This design was run with modified .lib files in place of the original ASAP7 PDK's. Gate delays, capacitances and power were changed (see the excerpt below), so these are not the results of the original ASAP7. The PDK's .lef, .gds and wire RC files are unchanged.

<file path="config.mk">
export PLATFORM = asap7
export DESIGN_NAME = step_pulse_gen
export DESIGN_NICKNAME = d
export VERILOG_FILES = /design/src/rtl/step_pulse_gen.sv
export SDC_FILE = /design/constraint.sdc
export NUM_CORES = 1
export LEC_CHECK = 0
export BUFFER_PORTS_ARGS = -buffer_cell BUFx2_ASAP7_75t_R
export CAP_MARGIN = 20
export CELL_PAD_IN_SITES_DETAIL_PLACEMENT = 1
export CELL_PAD_IN_SITES_GLOBAL_PLACEMENT = 2
export CORE_MARGIN = 2
export CORE_UTILIZATION = 44
export CORNER = TC
export CTS_CLUSTER_DIAMETER = 5
export DETAILED_ROUTE_END_ITERATION = 12
export MAX_ROUTING_LAYER = M5
export PLACE_DENSITY = 0.78
export RECOVER_POWER = 25
export SLEW_MARGIN = 10
export SYNTH_ARGS = -nofsm -noshare
export SYNTH_HDL_FRONTEND = slang
export SYNTH_SLANG_ARGS = --single-unit
export TC_NLDM_LIB_FILES = /design/modified/asap7sc7p5t_AO_RVT_TT_nldm_211120.lib /design/modified/asap7sc7p5t_INVBUF_RVT_TT_nldm_220122.lib /design/modified/asap7sc7p5t_OA_RVT_TT_nldm_211120.lib /design/modified/asap7sc7p5t_SIMPLE_RVT_TT_nldm_211120.lib /design/modified/asap7sc7p5t_SEQ_RVT_TT_nldm_220123.lib
</file>
<file path="constraint.sdc">
# times in ps, capacitances in fF
create_clock -name clk -period 420 [get_ports clk]
set_input_delay 63 -clock clk [delete_from_list [all_inputs] [get_ports clk]]
set_output_delay 63 -clock clk [all_outputs]
set_load 1 [all_outputs]
</file>
<file path="src/rtl/step_pulse_gen.sv">
// Debounced up/down step pulse generator with hold-to-auto-repeat for an up/down counter.
// First pulse DB_CYCLES+3 edges after a clean press, then after REP_DELAY, then every REP_RATE.
module step_pulse_gen #(
    parameter logic [19:0] DB_CYCLES = 20'd500000,
    parameter logic [23:0] REP_DELAY = 24'd5000000,
    parameter logic [23:0] REP_RATE  = 24'd1000000
) (
    input  logic clk,
    input  logic reset,
    input  logic btn_up,
    input  logic btn_dn,
    output logic inc_p,
    output logic UHDL,
    output logic held
);

    localparam logic [2:0] IDLE    = 3'd0;
    localparam logic [2:0] HOLD_UP = 3'd1;
    localparam logic [2:0] REP_UP  = 3'd2;
    localparam logic [2:0] HOLD_DN = 3'd3;
    localparam logic [2:0] REP_DN  = 3'd4;

    logic [1:0]  up_sync;
    logic [1:0]  dn_sync;
    logic [1:0]  sync_lvl;     // [0] = up, [1] = down
    logic [19:0] db_cnt [2];
    logic [1:0]  db_state;
    logic [1:0]  db_prev;

    logic [2:0]  state;
    logic [2:0]  state_nxt;
    logic [23:0] timer;
    logic [23:0] timer_nxt;
    logic [23:0] limit;
    logic        tick;
    logic        pulse;
    logic        pulse_dir;
    logic        up_db;
    logic        dn_db;
    logic        up_rise;
    logic        dn_rise;

    always_ff @(posedge clk or posedge reset) begin
        if (reset) begin
            up_sync <= 2'b00;
            dn_sync <= 2'b00;
        end else begin
            up_sync <= {up_sync[0], btn_up};
            dn_sync <= {dn_sync[0], btn_dn};
        end
    end

    assign sync_lvl = {dn_sync[1], up_sync[1]};

    // Counter runs only while the synchronized level disagrees with the stable state,
    // so any bounce back to the stable level restarts the qualification window.
    always_ff @(posedge clk or posedge reset) begin
        if (reset) begin
            db_cnt[0] <= '0;
            db_cnt[1] <= '0;
            db_state  <= 2'b00;
            db_prev   <= 2'b00;
        end else begin
            db_prev <= db_state;
            for (int i = 0; i < 2; i++) begin
                if (sync_lvl[i] == db_state[i]) begin
                    db_cnt[i] <= '0;
                end else if (db_cnt[i] == DB_CYCLES - 20'd1) begin
                    db_state[i] <= sync_lvl[i];
                    db_cnt[i]   <= '0;
                end else if (db_cnt[i] != '1) begin
                    db_cnt[i] <= db_cnt[i] + 20'd1;
                end
            end
        end
    end

    assign up_db   = db_state[0];
    assign dn_db   = db_state[1];
    assign up_rise = db_state[0] & ~db_prev[0];
    assign dn_rise = db_state[1] & ~db_prev[1];

    assign limit = (state == HOLD_UP || state == HOLD_DN) ? REP_DELAY : REP_RATE;
    assign tick  = (timer == limit - 24'd1);

    // Release or an opposing press wins over a step that falls due on the same cycle.
    always_comb begin
        state_nxt = state;
        timer_nxt = (timer == '1) ? timer : timer + 24'd1;
        pulse     = 1'b0;
        pulse_dir = UHDL;
        case (state)
            IDLE: begin
                timer_nxt = '0;
                if (up_rise && !dn_db) begin
                    state_nxt = HOLD_UP;
                    pulse     = 1'b1;
                    pulse_dir = 1'b1;
                end else if (dn_rise && !up_db) begin
                    state_nxt = HOLD_DN;
                    pulse     = 1'b1;
                    pulse_dir = 1'b0;
                end
            end
            HOLD_UP, REP_UP: begin
                if (!up_db || dn_db) begin
                    state_nxt = IDLE;
                    timer_nxt = '0;
                end else if (tick) begin
                    state_nxt = REP_UP;
                    timer_nxt = '0;
                    pulse     = 1'b1;
                    pulse_dir = 1'b1;
                end
            end
            HOLD_DN, REP_DN: begin
                if (!dn_db || up_db) begin
                    state_nxt = IDLE;
                    timer_nxt = '0;
                end else if (tick) begin
                    state_nxt = REP_DN;
                    timer_nxt = '0;
                    pulse     = 1'b1;
                    pulse_dir = 1'b0;
                end
            end
            default: begin
                state_nxt = IDLE;
                timer_nxt = '0;
            end
        endcase
    end

    always_ff @(posedge clk or posedge reset) begin
        if (reset) begin
            state <= IDLE;
            timer <= '0;
            inc_p <= 1'b0;
            UHDL  <= 1'b0;
            held  <= 1'b0;
        end else begin
            state <= state_nxt;
            timer <= timer_nxt;
            inc_p <= pulse;
            held  <= (state_nxt != IDLE);
            if (pulse) begin
                UHDL <= pulse_dir;
            end
        end
    end

endmodule
</file>
<file path="asap7_excerpts/config.mk">
# Excerpt of asap7/config.mk
# A value set with ?= is a default, which the design's own settings replace.
export DONT_USE_CELLS          = *x1p*_ASAP7* *xp*_ASAP7*
export DONT_USE_CELLS          += SDF* ICG*
export PLACE_DENSITY ?= 0.60
export MIN_ROUTING_LAYER       ?= M2
export MIN_CLK_ROUTING_LAYER   ?= M4
export MAX_ROUTING_LAYER       ?= M7
</file>
<file path="asap7_excerpts/tech.lef">
# Excerpt of asap7/lef/asap7_tech_1x_201209.lef
LAYER M2
  TYPE ROUTING ;
  DIRECTION HORIZONTAL ;
  WIDTH 0.018 ;
  PITCH 0.045 0.036 ;
END M2
LAYER M3
  TYPE ROUTING ;
  DIRECTION VERTICAL ;
  PITCH 0.036 ;
  WIDTH 0.018 ;
END M3
LAYER M4
  TYPE ROUTING ;
  DIRECTION HORIZONTAL ;
  PITCH 0.048 ;
  WIDTH 0.024 ;
END M4
LAYER M5
  TYPE ROUTING ;
  DIRECTION VERTICAL ;
  PITCH 0.048 ;
  WIDTH 0.024 ;
END M5
LAYER M6
  TYPE ROUTING ;
  DIRECTION HORIZONTAL ;
  PITCH 0.064 ;
  WIDTH 0.032 ;
END M6
LAYER M7
  TYPE ROUTING ;
  DIRECTION VERTICAL ;
  PITCH 0.064 ;
  WIDTH 0.032 ;
  TYPE ROUTING ;
  DIRECTION VERTICAL ;
END M7
# Excerpt of asap7/lef/asap7sc7p5t_28_R_1x_220121a.lef
SITE asap7sc7p5t
  CLASS CORE ;
  SIZE 0.054 BY 0.270 ;
END asap7sc7p5t
</file>
<file path="asap7_excerpts/setRC.tcl">
# Excerpt of asap7/setRC.tcl
# kohm/um and fF/um, for estimates until the routed wires are extracted.
set_layer_rc -layer M2 -resistance 4.62311E-02 -capacitance 1.84542E-01
set_layer_rc -layer M3 -resistance 3.63251E-02 -capacitance 1.53955E-01
set_layer_rc -layer M4 -resistance 2.03083E-02 -capacitance 1.89434E-01
set_layer_rc -layer M5 -resistance 1.93005E-02 -capacitance 1.71593E-01
set_layer_rc -layer M6 -resistance 1.18619E-02 -capacitance 1.76146E-01
set_layer_rc -layer M7 -resistance 1.25311E-02 -capacitance 1.47030E-01
set_wire_rc -signal -resistance 3.23151E-02 -capacitance 1.73323E-01
set_wire_rc -clock -resistance 5.13971E-02 -capacitance 1.44549E-01
</file>
<file path="asap7_excerpts/modified/cells.lib">
/* modified .lib: these are not the original PDK's values */
/* Excerpt of the modified library that the flow read. It holds, for a selection of cell families,
   the type with the most total area after synthesis (run 1). It also covers part of the worst setup
   path after layout (run 1). Delay tables are given for some arcs of that path, cut to the rows and
   columns near its slews and loads. Where several tables fit an arc's edges, the slowest sets its
   delay; tables that set no delay on this path are left out. The other tables are samples, cut to
   their first index points. Units and nominal conditions, the same in each file, are given once.
   Everything else is left out. */
/* /design/modified/asap7sc7p5t_AO_RVT_TT_nldm_211120.lib (modified) */
library (asap7sc7p5t_AO_RVT_TT_nldm_211120) {
  delay_model : table_lookup;
  capacitive_load_unit (1,ff);
  leakage_power_unit : "1pW";
  time_unit : "1ps";
  voltage_unit : "1V";
  input_threshold_pct_fall : 50;
  input_threshold_pct_rise : 50;
  nom_voltage : 0.7;
  output_threshold_pct_fall : 50;
  output_threshold_pct_rise : 50;
  slew_lower_threshold_pct_fall : 10;
  slew_lower_threshold_pct_rise : 10;
  slew_upper_threshold_pct_fall : 90;
  slew_upper_threshold_pct_rise : 90;
  lu_table_template (delay_template_7x7_x1) {
    variable_1 : input_net_transition;
    variable_2 : total_output_net_capacitance;
  }
  cell (AO21x1_ASAP7_75t_R) {
    area : 0.08748;
    leakage_power () {
      value : 61.8798;
    }
    pin (Y) {
      direction : output;
      function : "(A1 * A2) + (B)";
      timing () {
        related_pin : "A2";
        timing_sense : positive_unate;
        timing_type : combinational;
        cell_fall (delay_template_7x7_x1) {
          index_1 ("5, 10, 20");
          index_2 ("0.72, 1.44");
          values ( \
            "20.6002, 23.8882", \
            "22.1498, 25.4417", \
            "25.4391, 28.7219" \
          );
        }
      }
    }
    pin (A1) {
      direction : input;
      capacitance : 0.550465;
    }
    pin (A2) {
      direction : input;
      capacitance : 0.56432;
    }
    pin (B) {
      direction : input;
      capacitance : 0.56503;
    }
  }
  cell (AO22x2_ASAP7_75t_R) {
    area : 0.1458;
    pin (Y) {
      direction : output;
      function : "(A1 * A2) + (B1 * B2)";
      timing () {
        related_pin : "A2";
        timing_sense : positive_unate;
        timing_type : combinational;
        when : "(A1 * !B1 * B2)";
        cell_fall (delay_template_7x7_x1) {
          index_1 ("10, 20");
          index_2 ("1.44, 2.88");
          values ( \
            "29.7295, 33.5526", \
            "32.4922, 36.3117" \
          );
        }
      }
    }
    pin (A1) {
      direction : input;
      capacitance : 0.505092;
    }
    pin (A2) {
      direction : input;
      capacitance : 0.553091;
    }
    pin (B1) {
      direction : input;
      capacitance : 0.540648;
    }
    pin (B2) {
      direction : input;
      capacitance : 0.579042;
    }
  }
}
/* /design/modified/asap7sc7p5t_INVBUF_RVT_TT_nldm_220122.lib (modified) */
library (asap7sc7p5t_INVBUF_RVT_TT_nldm_211120) {
  lu_table_template (delay_template_7x7_x1) {
    variable_1 : input_net_transition;
    variable_2 : total_output_net_capacitance;
  }
  cell (BUFx2_ASAP7_75t_R) {
    area : 0.0729;
    leakage_power () {
      value : 100.955;
    }
    pin (Y) {
      direction : output;
      function : "A";
      timing () {
        related_pin : "A";
        timing_sense : positive_unate;
        timing_type : combinational;
        cell_rise (delay_template_7x7_x1) {
          index_1 ("5, 10, 20");
          index_2 ("1.44, 2.88");
          values ( \
            "14.3968, 17.2155", \
            "15.9081, 18.6676", \
            "18.6545, 21.4326" \
          );
        }
      }
    }
    pin (A) {
      direction : input;
      capacitance : 0.528936;
    }
  }
  cell (INVx1_ASAP7_75t_R) {
    area : 0.04374;
    leakage_power () {
      value : 36.8343;
    }
    pin (Y) {
      direction : output;
      function : "!A";
      timing () {
        related_pin : "A";
        timing_sense : negative_unate;
        timing_type : combinational;
        cell_rise (delay_template_7x7_x1) {
          index_1 ("5, 10, 20");
          index_2 ("0.72, 1.44");
          values ( \
            "6.42365, 9.15236", \
            "8.0904, 10.8028", \
            "10.7817, 14.1998" \
          );
        }
      }
    }
    pin (A) {
      direction : input;
      capacitance : 0.502142;
    }
  }
}
/* /design/modified/asap7sc7p5t_OA_RVT_TT_nldm_211120.lib (modified) */
library (asap7sc7p5t_OA_RVT_TT_nldm_211120) {
  lu_table_template (delay_template_7x7_x1) {
    variable_1 : input_net_transition;
    variable_2 : total_output_net_capacitance;
  }
  cell (OAI21x1_ASAP7_75t_R) {
    area : 0.11664;
    leakage_power () {
      value : 96.6586;
    }
    pin (Y) {
      direction : output;
      function : "(!A1 * !A2) + (!B)";
      timing () {
        related_pin : "A1";
        timing_sense : negative_unate;
        timing_type : combinational;
        cell_rise (delay_template_7x7_x1) {
          index_1 ("5, 10, 20");
          index_2 ("0.72, 1.44, 2.88");
          values ( \
            "8.78186, 11.2042, 16.0116", \
            "10.0713, 12.518, 17.3557", \
            "12.7459, 15.3195, 20.1742" \
          );
        }
      }
    }
    pin (A1) {
      direction : input;
      capacitance : 1.14577;
    }
    pin (A2) {
      direction : input;
      capacitance : 0.981072;
    }
    pin (B) {
      direction : input;
      capacitance : 1.28821;
    }
  }
}
/* /design/modified/asap7sc7p5t_SIMPLE_RVT_TT_nldm_211120.lib (modified) */
library (asap7sc7p5t_SIMPLE_RVT_TT_nldm_211120) {
  lu_table_template (delay_template_7x7_x1) {
    variable_1 : input_net_transition;
    variable_2 : total_output_net_capacitance;
  }
  power_lut_template (power_template_7x7_x1) {
    variable_1 : input_transition_time;
    variable_2 : total_output_net_capacitance;
  }
  cell (AND3x1_ASAP7_75t_R) {
    area : 0.08748;
    leakage_power () {
      value : 57.4332;
    }
    pin (Y) {
      direction : output;
      function : "(A * B * C)";
      timing () {
        related_pin : "A";
        timing_sense : positive_unate;
        timing_type : combinational;
        cell_rise (delay_template_7x7_x1) {
          index_1 ("5, 10");
          index_2 ("0.72, 1.44");
          values ( \
            "19.4938, 22.8602", \
            "20.6471, 24.0555" \
          );
        }
      }
      internal_power () {
        related_pin : "C";
        rise_power (power_template_7x7_x1) {
          index_1 ("5, 10, 20");
          index_2 ("0.72, 1.44");
          values ( \
            "0.0634589, 0.066227", \
            "0.0613721, 0.0640134", \
            "0.0582956, 0.0606921" \
          );
        }
      }
    }
    pin (A) {
      direction : input;
      capacitance : 0.642833;
    }
    pin (B) {
      direction : input;
      capacitance : 0.602786;
    }
    pin (C) {
      direction : input;
      capacitance : 0.601996;
    }
  }
  cell (NAND2x1_ASAP7_75t_R) {
    area : 0.08748;
    leakage_power () {
      value : 41.056;
    }
    pin (Y) {
      direction : output;
      function : "(!A) + (!B)";
      timing () {
        related_pin : "A";
        timing_sense : negative_unate;
        timing_type : combinational;
        cell_rise (delay_template_7x7_x1) {
          index_1 ("5, 10, 20");
          index_2 ("0.72, 1.44");
          values ( \
            "8.50922, 10.9399", \
            "9.91585, 12.4263", \
            "12.9156, 15.3787" \
          );
        }
      }
    }
    pin (A) {
      direction : input;
      capacitance : 0.841656;
    }
    pin (B) {
      direction : input;
      capacitance : 0.841781;
    }
  }
  cell (NOR2x1_ASAP7_75t_R) {
    area : 0.08748;
    leakage_power () {
      value : 53.3408;
    }
    pin (Y) {
      direction : output;
      function : "(!A * !B)";
      timing () {
        related_pin : "A";
        timing_sense : negative_unate;
        timing_type : combinational;
        cell_rise (delay_template_7x7_x1) {
          index_1 ("5, 10");
          index_2 ("0.72, 1.44");
          values ( \
            "6.64724, 8.65669", \
            "7.72415, 9.74946" \
          );
        }
      }
    }
    pin (A) {
      direction : input;
      capacitance : 0.851156;
    }
    pin (B) {
      direction : input;
      capacitance : 0.864603;
    }
  }
  cell (OR3x1_ASAP7_75t_R) {
    area : 0.08748;
    leakage_power () {
      value : 76.0656;
    }
    pin (Y) {
      direction : output;
      function : "(A) + (B) + (C)";
      timing () {
        related_pin : "B";
        timing_sense : positive_unate;
        timing_type : combinational;
        cell_fall (delay_template_7x7_x1) {
          index_1 ("20, 40, 80, 160");
          index_2 ("2.88, 5.76");
          values ( \
            "38.4632, 48.243", \
            "42.8073, 52.6189", \
            "49.5906, 59.6926", \
            "59.6367, 69.9111" \
          );
        }
      }
      timing () {
        related_pin : "C";
        timing_sense : positive_unate;
        timing_type : combinational;
        cell_fall (delay_template_7x7_x1) {
          index_1 ("10, 20, 40");
          index_2 ("0.72, 1.44");
          values ( \
            "27.6203, 31.0373", \
            "29.6044, 33.0166", \
            "33.1079, 36.5537" \
          );
        }
      }
      internal_power () {
        related_pin : "C";
        rise_power (power_template_7x7_x1) {
          index_1 ("5, 10");
          index_2 ("0.72, 1.44, 2.88");
          values ( \
            "0.0879045, 0.0915824, 0.0947556", \
            "0.0846635, 0.088273, 0.0920219" \
          );
        }
      }
    }
    pin (A) {
      direction : input;
      capacitance : 0.721641;
    }
    pin (B) {
      direction : input;
      capacitance : 0.674736;
    }
    pin (C) {
      direction : input;
      capacitance : 0.675085;
    }
  }
  cell (OR5x1_ASAP7_75t_R) {
    area : 0.11664;
    pin (Y) {
      direction : output;
      function : "(A) + (B) + (C) + (D) + (E)";
      timing () {
        related_pin : "B";
        timing_sense : positive_unate;
        timing_type : combinational;
        cell_fall (delay_template_7x7_x1) {
          index_1 ("20, 40, 80, 160");
          index_2 ("1.44, 2.88, 5.76");
          values ( \
            "45.6142, 52.4998, 63.7779", \
            "49.7237, 56.6034, 67.8765", \
            "57.2511, 64.3909, 75.8732", \
            "68.356, 75.4839, 87.2313" \
          );
        }
      }
    }
    pin (A) {
      direction : input;
      capacitance : 0.630326;
    }
    pin (B) {
      direction : input;
      capacitance : 0.572994;
    }
    pin (C) {
      direction : input;
      capacitance : 0.570967;
    }
    pin (D) {
      direction : input;
      capacitance : 0.571736;
    }
    pin (E) {
      direction : input;
      capacitance : 0.617252;
    }
  }
  cell (TIEHIx1_ASAP7_75t_R) {
    area : 0.04374;
    leakage_power () {
      value : 0.508563;
    }
    pin (H) {
      direction : output;
      function : "1";
    }
  }
  cell (XOR2x2_ASAP7_75t_R) {
    area : 0.16038;
    leakage_power () {
      value : 201.008;
    }
    pin (Y) {
      direction : output;
      function : "(A * !B) + (!A * B)";
      timing () {
        related_pin : "A";
        timing_sense : positive_unate;
        timing_type : combinational;
        when : "!B";
        cell_rise (delay_template_7x7_x1) {
          index_1 ("5, 10, 20");
          index_2 ("1.44, 2.88, 5.76");
          values ( \
            "20.1577, 23.5763, 29.4353", \
            "21.2133, 24.6296, 30.4885", \
            "23.1706, 26.571, 32.4094" \
          );
        }
      }
    }
    pin (A) {
      direction : input;
      capacitance : 0.727461;
    }
    pin (B) {
      direction : input;
      capacitance : 0.767904;
    }
  }
}
/* /design/modified/asap7sc7p5t_SEQ_RVT_TT_nldm_220123.lib (modified) */
library (asap7sc7p5t_SEQ_RVT_TT_nldm_220123) {
  lu_table_template (delay_template_7x7) {
    variable_1 : input_net_transition;
    variable_2 : total_output_net_capacitance;
  }
  power_lut_template (passive_power_template_7x1) {
    variable_1 : input_transition_time;
  }
  cell (DFFASRHQNx1_ASAP7_75t_R) {
    area : 0.37908;
    leakage_power () {
      value : 245.272;
    }
    pin (QN) {
      direction : output;
      function : "IQN";
      timing () {
        related_pin : "CLK";
        timing_sense : non_unate;
        timing_type : rising_edge;
        cell_fall (delay_template_7x7) {
          index_1 ("5, 10, 20");
          index_2 ("1.44, 2.88, 5.76");
          values ( \
            "55.8077, 64.5275, 77.4195", \
            "57.4636, 66.1876, 79.0795", \
            "60.6882, 69.414, 82.3082" \
          );
        }
      }
    }
    pin (CLK) {
      direction : input;
      capacitance : 0.435125;
      internal_power () {
        when : "(!D * !RESETN * !SETN * !QN)";
        rise_power (passive_power_template_7x1) {
          index_1 ("5, 10");
          values ( \
            "0.152198, 0.150542" \
          );
        }
      }
    }
    pin (D) {
      direction : input;
      capacitance : 0.527978;
    }
    pin (RESETN) {
      direction : input;
      capacitance : 0.695403;
    }
    pin (SETN) {
      direction : input;
      capacitance : 1.01468;
    }
    ff (IQN,IQNN) {
      clear : "!SETN";
      clocked_on : "CLK";
      next_state : "!D";
      preset : "!RESETN";
    }
  }
}
</file>
The following results are with the modified .lib, not the original.
Cells and area after synthesis (run 1), for the excerpt's cell types
{ "synth_cells_by_type": {"columns": ["cell", "count", "total_area_um2"], "rows": [
  ["DFFASRHQNx1", 78, 29.568],
  ["OR3x1", 40, 3.499],
  ["AND3x1", 33, 2.887],
  ["OAI21x1", 24, 2.799],
  ["AO21x1", 28, 2.449],
  ["NAND2x1", 23, 2.012],
  ["INVx1", 42, 1.837],
  ["XOR2x2", 11, 1.764],
  ["OR5x1", 13, 1.516],
  ["BUFx2", 14, 1.021],
  ["NOR2x1", 6, 0.525],
  ["AO22x2", 1, 0.146],
  ["TIEHIx1", 1, 0.044],
  ["other types (17)", 101, 10.950],
  ["total", 415, 61.017]
]} }

Cell delays on the worst setup path of the routed design (run 1)
Loads are pin plus wire capacitance. Wire resistance can move a delay away from a plain table lookup.
{ "layout_launch": {"path_type": "register to register", "launch_clk_at_ps": 52.1} }
{ "layout_path_arcs": {"columns": ["cell", "pins", "edge_in_out", "input_wire_delay_ps", "input_transition_ps", "output_load_fF", "arc_delay_ps", "out_arrival_ps"], "rows": [
  ["DFFASRHQNx1", "CLK to QN", "rise to fall", 0.0, 18.9, 4.50, 76.2, 128.2],
  ["OR5x1", "B to Y", "fall to fall", 0.2, 48.8, 2.87, 58.2, 186.6],
  ["OR4x1", "D to Y", "fall to fall", 0.2, 30.8, 8.24, 67.1, 253.9],
  ["OR3x1", "B to Y", "fall to fall", 1.7, 64.9, 3.29, 48.3, 303.9],
  ["OR3x1", "C to Y", "fall to fall", 0.2, 29.2, 1.42, 34.5, 338.5],
  ["AO21x1", "A2 to Y", "fall to fall", 0.1, 16.9, 0.67, 24.2, 362.9],
  ["AO22x2", "A2 to Y", "fall to fall", 0.1, 11.1, 0.61, 27.8, 390.7]
]} }
{ "layout_capture": {"arrival_ps": 390.8, "t_required_ps": 468.1, "setup_slack_ps": 77.3} }

The following results are with the modified .lib, not the original.
==> results of run 1 <==
[kinds of logic (layout without fill, tap and decap cells)]
kind of cell	count (synthesis)	count (layout)	share of synthesized area, %
and+or+nand+nor	173	173	26.4
AOI/OAI and AO/OA	90	90	16.2
DFF	78	78	48.5
buffers and inverters	58	66	4.97
xor gates and xnor gates	15	15	3.97
other	1	78	0.0717
[worst reg2reg max path: stages (launching register included)]
cell	delay, ps
DFFASRHQNx1_ASAP7_75t_R	76
OR5x1_ASAP7_75t_R	58
OR4x1_ASAP7_75t_R	67
OR3x1_ASAP7_75t_R	50
OR3x1_ASAP7_75t_R	35
AO21x1_ASAP7_75t_R	24
AO22x2_ASAP7_75t_R	28
[how the worst max path moves through the flow]
stage | startpoint | endpoint
final | db_cnt[21] | db_cnt[35]
after global routing | db_cnt[21] | db_cnt[35]
after CTS | db_cnt[21] | db_cnt[35]
after detailed placement | db_cnt[21] | db_cnt[35]
after global placement | db_cnt[21] | db_cnt[35]
after floorplan | timer[9] | timer[20]
[metrics by stage]
step                instances  power [W]  instance area [sq um]
floorplan                 492  0.0000954                   64.4
global placement          570  0.0000980                   66.4
detailed placement        570  0.0000986                   66.4
CTS                       586   0.000255                   68.6
global route              586   0.000262                   68.5
finish                    586   0.000252                   68.5
[state kept, by name (all words and copies together), names as in the netlist]
register  cells
db_cnt       40
timer        24
held          1
state         3
db_prev       2
up_sync       2
inc_p         1
dn_sync       2
db_state      2
UHDL          1
[cells in the mapped netlist, drive strengths merged]
library cell and n:
AOI211 1, INV 42, OAI21 24, OA21 11, OAI22 1, XNOR2 4, OR3 40, AND5 3
OR5 13, NOR2 6, NOR3 3, OA31 2, NAND2 23, TIEHI 1, AO32 2, BUF 16
OA211 15, OR2 14, OR4 10, AND2 20, XOR2 11, DFFASRHQN 78, AO22 3, AND3 33
AO21 28, AOI21 3, AND4 8
[routing by layer]
| layer | part of all wire (%) | wire, um | vias to the layer above |
|---|---|---|---|
| M1 | - | - | 1547 |
| M2 | 41 | 455 | 2323 |
| M3 | 52 | 574 | 112 |
| M4 | 4.2 | 46 | 17 |
| M5 | 1.9 | 21 | 0 |
| M6 | 0 | 0 | 0 |
| M7 | 0 | 0 | - |
[power by group through the flow]
stage               clock network [W]  logic [W]  registers [W]
global placement                    0  0.0000186      0.0000794
finish                       0.000156  0.0000188      0.0000775
detailed placement                  0  0.0000190      0.0000796
global route                 0.000164  0.0000203      0.0000776
CTS                          0.000158  0.0000190      0.0000775
floorplan                           0  0.0000163      0.0000792
[layout make-up]
| type | count | area, sq um | area share (%) |
|---|---|---|---|
| sequential | 78 | 29.6 | 43.2 |
| multi-input combinational | 278 | 28.4 | 41.4 |
| tie | 78 | 3.41 | 4.98 |
| tap | 86 | 2.51 | 3.66 |
| clock buffer | 15 | 2.17 | 3.17 |
| inverter | 42 | 1.84 | 2.68 |
| timing repair buffer | 8 | 0.598 | 0.873 |
| clock inverter | 1 | 0.0437 | 0.0638 |
==> run_results.csv, run 1 <==
group,metric,value,unit
critical_path,crit_arrival,391,ps
logic_synthesis,synthesis.yosys.warnings,1,
global_routing,grt_first_pass_wirelength,1.81,mm
clock_tree,tritoncts_num_sinks,78,
logic_synthesis,syn_inst,415,
pwr,p_switching,0.0000916,W
floorplan,floorplan.initialDensity,44.9,%
drt,routed_wirelength,1.10,mm
critical_path,crit_fanout,10,
logic_synthesis,ys_types,30,
drt,route.vias.total,3999,
critical_path,worst_path_class_setup,"reg2reg",
global_routing,pin_count_of_the_biggest_net_entering_global_routing,67,
place,globalplace.congestion,0.581,
hold_path,hold_path_depth,1,
critical_path,critical_path.endpoint_type,"register",
timing,rsz0062_at_grt,"false",
pwr,power.combinational.fraction,7.5,%
floorplan,die-width,15.8,um
pwr,p_int,0.000160,W
final_layout,flow.area_growth_from_synthesis,12.3,%
global_routing,number_of_global_route_vias_before_repair,3861,
critical_path,regToRegStartpoint,"db_cnt[21]",
global_routing,use_m3,11.6,%
critical_path,critical-path-top-delay-family,"simple AND/OR/NAND/NOR gates",
final_layout,commonest_cells_after_routing_fill_and_taps_aside,"DFFASRHQNx1_ASAP7_75t_R, TIEHIx1_ASAP7_75t_R, INVx1_ASAP7_75t_R",
critical_path,critical_path_buf_inv_count,0,
pwr,irDropWorstVdd,1550,uV
floorplan,floorplan.rows,43,
drt,detail_route.vias_per_cell,6.82,
logic_synthesis,synth_seq_cells,78,
clock_tree,cts_inserted_buffers,9,
logic_synthesis,synth_area_leader_cell,"DFFASRHQNx1_ASAP7_75t_R",
timing,fin_hold_ws,8.38,ps
global_routing,gr-max-usage-layer,"M2",
pwr,total_leakage_power,33.5,nW
clock_tree,cts_repair_resize_count,0,
global_routing,grt-ovfl-total,0,
floorplan,placeableCoreArea,136,sq um
place,pre_cts_ws,77.5,ps
drt,wl_per_cell,1.87,um
critical_path,worstRegToRegCells,6,
logic_synthesis,yosysSeqAreaShare,48.5,%
logic_synthesis,synthesis.area,61.0,sq um
clock_tree,cts_root_buf,"BUFx4_ASAP7_75t_R",
timing,slew-limit-headroom,21.9,%
critical_path,rrSetupSlack,77,ps
timing,final-setup-viol-count,0,
timing,fin_crit_sh,81.6,%
hold_path,holdCritStartpoint,"btn_up",
pwr,clock_network_fraction_of_design_power,61.8,%
clock_tree,post_cts_setup_inserts,0,
timing,final_critical_path_setup_slack,77.3,ps
critical_path,critical_path_depth,6,
clock_tree,clock_latency,53,ps
final_layout,layout.core_utilization,50.4,%
drt,firstDrtPassIters,4,
logic_synthesis,synth_top_cells_by_area,"DFFASRHQNx1_ASAP7_75t_R, OR3x1_ASAP7_75t_R, AND3x1_ASAP7_75t_R",
final_layout,antenna_cells_inserted,0,
final_layout,drive_gt1_share,20.0,%
critical_path,reg2reg_to,"db_cnt[35]",
clock_tree,clk_transition_reported_paths,19,ps
critical_path,worst_setup_path_start_kind,"register",
run_status,outcome,"finished, final reports clean",
hold_path,worst_hold_path.endpoint,"up_sync[0]",
critical_path,max_stage_delay,76,ps
clock_tree,clk_path_buf_depth,2,
critical_path,timing.critical_path.cells,"OR5x1 > OR4x1 > OR3x1 > OR3x1 > AO21x1 > AO22x2",
clock_tree,cts_tree,"built",
clock_tree,cts_hold_repair.buffers,0,
floorplan,io_pins,7,
drt,route.antenna.remaining_nets,0,
pwr,switching_share,36.3,%
place,portBuffers,6,
place,dp.final_hpwl,773,um
timing,timing.final.max_slew_violations,0,
timing,fin_worst_skew,3.54,ps
timing,fin_tns_setup,0,ps
critical_path,timing.critical_path.mode_cell,"OR3x1_ASAP7_75t_R",
final_layout,design.final.nets,499,
critical_path,worst_ep_required_time,468,ps
logic_synthesis,synth.top_cell.area_share,48.5,%
floorplan,total_die_area,249,sq um
global_routing,grtUsageTotal,7.18,%
critical_path,crit_path_top_delay_cell,"DFFASRHQNx1_ASAP7_75t_R",
pwr,pwr_density,3680,nW/um^2
flow_run,drv_cap,0,
global_routing,groute.layer.m4.usage,1.16,%
hold_path,worst_hold_path_type,"in2reg",
drt,dr.first_iter.drc_count,104,
floorplan,chipHeight,15.8,um
drt,drt_drc_violations_left,0,
timing,minimum_period_implied_by_the_final_worst_setup_slack,343,ps
timing,timing.fmax,2920,MHz
clock_tree,cts-htree-levels,3,
timing,timing_worst_slew_pin_value,250,ps
final_layout,filler_cell_count,894,
logic_synthesis,syn-mean-instance-area,0.147,sq um
pwr,pwr-share-seq,30.8,%
global_routing,globalRoutem2Util,12.1,%
timing,number_of_failing_hold_endpoints_at_the_final_stage,0,
Note: power is estimated with default switching activity, not from simulation.
==> inputs of run 2 (changes only) <==
==> constraint.sdc (replaced) <==
# times in ps, capacitances in fF
create_clock -name clk -period 321 [get_ports clk]
set_input_delay 48.15 -clock clk [delete_from_list [all_inputs] [get_ports clk]]
set_output_delay 48.15 -clock clk [all_outputs]
set_load 1 [all_outputs]
The following results are with the modified .lib, not the original.
==> run_results.csv, run 2 (synthesis results as in run 1) <==
group,metric,value,unit
critical_path,worst_ep_required_time,357,ps
place,pre_cts_ws,10.9,ps
global_routing,number_of_global_route_vias_before_repair,4113,
floorplan,chipHeight,15.8,um
timing,slew-limit-headroom,37.2,%
final_layout,filler_cell_count,935,
clock_tree,cts_root_buf,"BUFx4_ASAP7_75t_R",
run_status,outcome,"finished, final reports clean",
final_layout,flow.area_growth_from_synthesis,18.6,%
global_routing,use_m3,12.5,%
global_routing,grt_first_pass_wirelength,1.93,mm
floorplan,total_die_area,249,sq um
hold_path,holdCritStartpoint,"btn_up",
critical_path,rrSetupSlack,11,ps
global_routing,pin_count_of_the_biggest_net_entering_global_routing,53,
pwr,p_switching,0.000121,W
final_layout,largest_reg_flops,40,
place,portBuffers,6,
critical_path,crit_arrival,346,ps
critical_path,critical_path.endpoint_type,"register",
drt,firstDrtPassIters,3,
drt,m4_routed_wl,47,um
floorplan,floorplan.rows,43,
global_routing,grtUsageTotal,7.65,%
clock_tree,clk_transition_reported_paths,22,ps
timing,fin_crit_sh,96.7,%
global_routing,globalRoutem2Util,13.0,%
final_layout,antenna_cells_inserted,0,
timing,timing_worst_slew_pin_value,201,ps
place,dp.final_hpwl,847,um
timing,number_of_failing_hold_endpoints_at_the_final_stage,0,
pwr,total_leakage_power,39.8,nW
clock_tree,cts_repair_resize_count,0,
pwr,total_power,0.000316,W
critical_path,worst_path_class_setup,"reg2reg",
place,globalplace.congestion,0.545,
critical_path,worst_setup_path_startpoint,"timer[1]",
pwr,switching_share,38.3,%
final_layout,final-seq-area,29.6,sq um
clock_tree,clk_path_buf_depth,2,
drt,wl_per_cell,1.83,um
final_layout,multi_input_combinational_cell_area,28.4,sq um
pwr,irDropWorstVdd,2400,uV
timing,minimum_period_implied_by_the_final_worst_setup_slack,310,ps
final_layout,stdcell_count,633,
drt,route.vias.total,4188,
global_routing,gr-max-usage-layer,"M2",
pwr,pwr_density,4370,nW/um^2
hold_path,worst_hold_path_type,"in2reg",
critical_path,regToRegStartpoint,"timer[1]",
drt,m2_length,484,um
place,dp_cells,614,
floorplan,placeableCoreArea,136,sq um
pwr,power.combinational.fraction,10.4,%
drt,route.antenna.remaining_nets,0,
critical_path,worst_setup_path_start_kind,"register",
drt,dr.first_iter.drc_count,122,
clock_tree,cts_tree,"built",
final_layout,top_register,"db_cnt",
pwr,clock_network_fraction_of_design_power,58.7,%
timing,timing.fmax,3220,MHz
timing,fin_hold_ws,7.05,ps
timing,timing.final.max_slew_violations,0,
final_layout,design.final.nets,546,
floorplan,floorplan.initialDensity,44.9,%
final_layout,drive_gt1_share,26.7,%
clock_tree,clock_latency,54,ps
clock_tree,cts-htree-levels,3,
timing,final_critical_path_setup_slack,10.7,ps
hold_path,worst_hold_path.endpoint,"up_sync[0]",
final_layout,largestRegisters,"db_cnt (40), timer (24), state (3)",
flow_run,drv_cap,0,
global_routing,groute.layer.m4.usage,1.54,%
drt,routed_wirelength,1.16,mm
critical_path,crit_fanout,4,
critical_path,worstRegToRegCells,6,
timing,final-setup-viol-count,0,
drt,detail_route.vias_per_cell,6.62,
timing,fin_worst_skew,4.78,ps
floorplan,die-width,15.8,um
drt,drt_drc_violations_left,0,
floorplan,io_pins,7,
place,postPlaceCellArea,70.2,sq um
global_routing,grt-ovfl-total,0,
final_layout,fin_area,72.3,sq um
clock_tree,tritoncts_num_sinks,78,
pwr,pwr-share-seq,31.0,%
final_layout,commonest_cells_after_routing_fill_and_taps_aside,"DFFASRHQNx1_ASAP7_75t_R, TIEHIx1_ASAP7_75t_R, BUFx3_ASAP7_75t_R",
hold_path,hold_path_depth,2,
drt,m3RoutedLength,611,um
critical_path,reg2reg_to,"timer[20]",
pwr,p_int,0.000195,W
clock_tree,cts_inserted_buffers,9,
==> run 2: changes by cell type in the layout (fill, tap and decap cells not counted), sizes merged <==
cell	change
BUF	+45
INV	+2
==> run 2: area by class of cell <==
type	count	share of cell area, %
Multi-Input combinational cell	278	39.2
Sequential cell	78	40.9
Clock inverter	3	0.242
Tie cell	78	4.72
Inverter	42	2.54
Clock buffer	13	2.48
Tap cell	86	3.47
Timing Repair Buffer	55	6.47
==> run 2: metal layers <==
layer  part of all wire (%)  vias to the layer above
M7                        0                        -
M5                      1.3                        0
M6                        0                        0
M4                      4.1                       15
M2                       42                     2430
M1                        -                     1639
M3                       53                      104
==> run 2: worst max-delay path by stage <==
stage                end  slack (ps)
2_1_floorplan  timer[20]           3
3_3_place_gp   timer[20]          14
3_5_place_dp   timer[20]          11
4_1_cts        timer[20]           8
5_1_grt        timer[20]        -0.4
6_report       timer[20]          11
==> run 2: critical path, stage by stage, from the launching register on <==
cell                     delay (ps)
DFFASRHQNx1_ASAP7_75t_R          70
OR3x1_ASAP7_75t_R                41
OR5x1_ASAP7_75t_R                54
OR3x1_ASAP7_75t_R                41
OR2x2_ASAP7_75t_R                32
XOR2x2_ASAP7_75t_R               31
AND3x1_ASAP7_75t_R               21
==> run 2: power groups by stage <==
stage	logic, W	registers (W)	clock network, W
after floorplan	0.0000213	0.000104	0
after global placement	0.0000323	0.000101	0
after detailed placement	0.0000326	0.000101	0
after CTS	0.0000330	0.0000981	0.000189
after global routing	0.0000352	0.0000983	0.000198
final	0.0000329	0.0000980	0.000186
==> run 2: repair_timing <==
item | 4_1_cts | 5_1_grt
setup buffers | 0 | 1
setup endpoints to repair | 0 | 1
hold endpoints to repair | 2 | 0
hold buffers | 2 | 0
==> run 2: stage by stage <==
| stage | setup TNS (ps) | utilization [%] |
|---|---|---|
| floorplan | 0 | - |
| global placement | 0 | 51.6 |
| detailed placement | 0 | 51.6 |
| CTS | 0 | 53.2 |
| global route | -0.445 | 53.2 |
| finish | 0 | 53.2 |
==> inputs of run 3 (changes only) <==
--- a/config.mk
+++ b/config.mk
@@ -5,17 +5,17 @@
 export SDC_FILE = /design/constraint.sdc
 export NUM_CORES = 1
 export LEC_CHECK = 0
-export BUFFER_PORTS_ARGS = -buffer_cell BUFx2_ASAP7_75t_R
 export CAP_MARGIN = 20
 export CELL_PAD_IN_SITES_DETAIL_PLACEMENT = 1
 export CELL_PAD_IN_SITES_GLOBAL_PLACEMENT = 2
 export CORE_MARGIN = 2
-export CORE_UTILIZATION = 44
+export CORE_UTILIZATION = 45
 export CORNER = TC
 export CTS_CLUSTER_DIAMETER = 5
 export DETAILED_ROUTE_END_ITERATION = 12
+export DONT_BUFFER_PORTS = 1
 export MAX_ROUTING_LAYER = M5
-export PLACE_DENSITY = 0.78
+export PLACE_DENSITY = 0.82
 export RECOVER_POWER = 25
 export SLEW_MARGIN = 10
 export SYNTH_ARGS = -nofsm -noshare
The following results are with the modified .lib, not the original.
==> run_results.csv, run 3 (synthesis results as in run 1) <==
group,metric,value,unit
run_status,outcome,"finished, final reports clean",
drt,drt_drc_violations_left,0,
drt,detail_route.vias_per_cell,6.71,
floorplan,total_die_area,245,sq um
place,globalplace.congestion,0.588,
timing,minimum_period_implied_by_the_final_worst_setup_slack,313,ps
place,dp_cells,609,
clock_tree,cts_inserted_buffers,9,
clock_tree,clock_latency,53,ps
place,portBuffers,0,
drt,dr.first_iter.drc_count,120,
timing,timing_worst_slew_pin_value,295,ps
timing,number_of_failing_hold_endpoints_at_the_final_stage,0,
drt,routed_wirelength,1.14,mm
hold_path,hold_path_depth,2,
timing,slew-limit-headroom,7.74,%
floorplan,floorplan.rows,42,
flow_run,drv_cap,0,
timing,rsz0062_at_grt,"false",
place,pre_cts_ws,12.3,ps
drt,firstDrtPassIters,4,
clock_tree,clk_transition_reported_paths,20,ps
drt,route.vias.total,4214,
final_layout,stdcell_count,628,
final_layout,largestRegisters,"db_cnt (40), timer (24), state (3)",
timing,fin_crit_sh,97.5,%
pwr,irDropWorstVdd,1660,uV
final_layout,commonest_cells_after_routing_fill_and_taps_aside,"DFFASRHQNx1_ASAP7_75t_R, TIEHIx1_ASAP7_75t_R, BUFx3_ASAP7_75t_R",
floorplan,placeableCoreArea,131,sq um
clock_tree,clk_path_buf_depth,2,
final_layout,antenna_cells_inserted,0,
clock_tree,cts_hold_repair.buffers,4,
critical_path,critical_path.endpoint_type,"register",
final_layout,flow.area_growth_from_synthesis,17.7,%
clock_tree,cts_repair_resize_count,0,
final_layout,design.final.nets,544,
global_routing,grt-ovfl-total,0,
hold_path,worst_hold_path_type,"in2reg",
critical_path,worst_ep_required_time,356,ps
final_layout,top_register,"db_cnt",
critical_path,regToRegStartpoint,"db_cnt[23]",
timing,final-setup-viol-count,0,
critical_path,crit_arrival,348,ps
critical_path,reg2reg_to,"db_cnt[31]",
floorplan,io_pins,7,
clock_tree,tritoncts_num_sinks,78,
timing,timing.fmax,3200,MHz
clock_tree,post_cts_setup_inserts,0,
critical_path,rrSetupSlack,8,ps
final_layout,drive_gt1_share,26.3,%
hold_path,worst_hold_path.endpoint,"dn_sync[0]",
critical_path,worst_path_class_setup,"reg2reg",
critical_path,crit_fanout,8,
global_routing,number_of_global_route_vias_before_repair,4191,
clock_tree,cts_root_buf,"BUFx4_ASAP7_75t_R",
timing,fin_tns_setup,0,ps
clock_tree,cts_tree,"built",
pwr,pwr_density,4080,nW/um^2
final_layout,largest_reg_flops,40,
floorplan,chipHeight,15.6,um
global_routing,pin_count_of_the_biggest_net_entering_global_routing,40,
final_layout,fin_area,71.8,sq um
global_routing,grt_first_pass_wirelength,1.92,mm
critical_path,worstRegToRegCells,7,
timing,timing.final.max_slew_violations,0,
global_routing,grtUsageTotal,7.69,%
critical_path,worst_setup_path_start_kind,"register",
place,dp.final_hpwl,857,um
drt,wl_per_cell,1.82,um
clock_tree,cts-htree-levels,3,
timing,fin_worst_skew,4.00,ps
timing,final_critical_path_setup_slack,8.03,ps
pwr,total_leakage_power,39.3,nW
final_layout,filler_cell_count,922,
drt,route.antenna.remaining_nets,0,
floorplan,floorplan.initialDensity,46.6,%
place,postPlaceCellArea,69.9,sq um
hold_path,holdCritStartpoint,"btn_dn",
floorplan,die-width,15.6,um
## run 3: cell count changes in the layout (fill, tap and decap cells not counted)
cell | previous run | this run
BUFx2_ASAP7_75t_R | 9 | 4
BUFx3_ASAP7_75t_R | 46 | 49
BUFx8_ASAP7_75t_R | 2 | 0
BUFx10_ASAP7_75t_R | 1 | 2
BUFx16f_ASAP7_75t_R | 1 | 0
INVx6_ASAP7_75t_R | 0 | 1
## run 3: worst max-delay path, stage by stage, from the launching register on
cell	delay [ps]
DFFASRHQNx1_ASAP7_75t_R	66
OR5x1_ASAP7_75t_R	59
OR4x1_ASAP7_75t_R	48
BUFx3_ASAP7_75t_R	26
OR3x1_ASAP7_75t_R	35
INVx1_ASAP7_75t_R	14
AND4x1_ASAP7_75t_R	29
OR3x1_ASAP7_75t_R	17
## run 3: routing by layer
metal	share of wire (%)	GRT usage, %	wire length, um	up-vias
M7	0	-	0	-
M6	0	-	0	0
M5	1.8	1.53	20	0
M4	4.6	1.62	52	18
M3	53	12.7	605	120
M2	40	12.8	461	2442
M1	-	-	-	1634
## run 3: power breakdown
group	total, W	switching, W	internal [W]	leakage [nW]
Combinational	0.0000332	0.0000231	0.0000101	28.3
Sequential	0.0000983	0.00000293	0.0000954	9.51
Clock	0.000162	0.0000942	0.0000673	1.47
## run 3: worst max-delay path by stage
stage                  to  cells after the start  startpoint
2_1_floorplan   timer[20]                      6    timer[9]
3_3_place_gp    timer[20]                      6   timer[11]
3_5_place_dp    timer[20]                      6   timer[11]
4_1_cts         timer[20]                      6   timer[11]
5_1_grt        db_cnt[31]                      7  db_cnt[23]
6_report       db_cnt[31]                      7  db_cnt[23]
## run 3: per-stage QoR
step | hold WS (ps) | utilization, % | power (W)
after floorplan | 38.2 | - | 0.000125
after global placement | 38.3 | 53.4 | 0.000133
after detailed placement | 38.3 | 53.4 | 0.000133
after CTS | 5.24 | 54.8 | 0.000296
after global routing | 2.14 | 54.8 | 0.000308
final | 7.07 | 54.8 | 0.000293
## run 3: cell type report
type	instances	area [sq um]	area share (%)
timing repair buffer	53	4.58	6.37
clock inverter	4	0.292	0.406
multi-input combinational	278	28.4	39.5
sequential	78	29.6	41.2
inverter	42	1.84	2.56
tie	78	3.41	4.75
tap	84	2.45	3.41
clock buffer	11	1.33	1.85
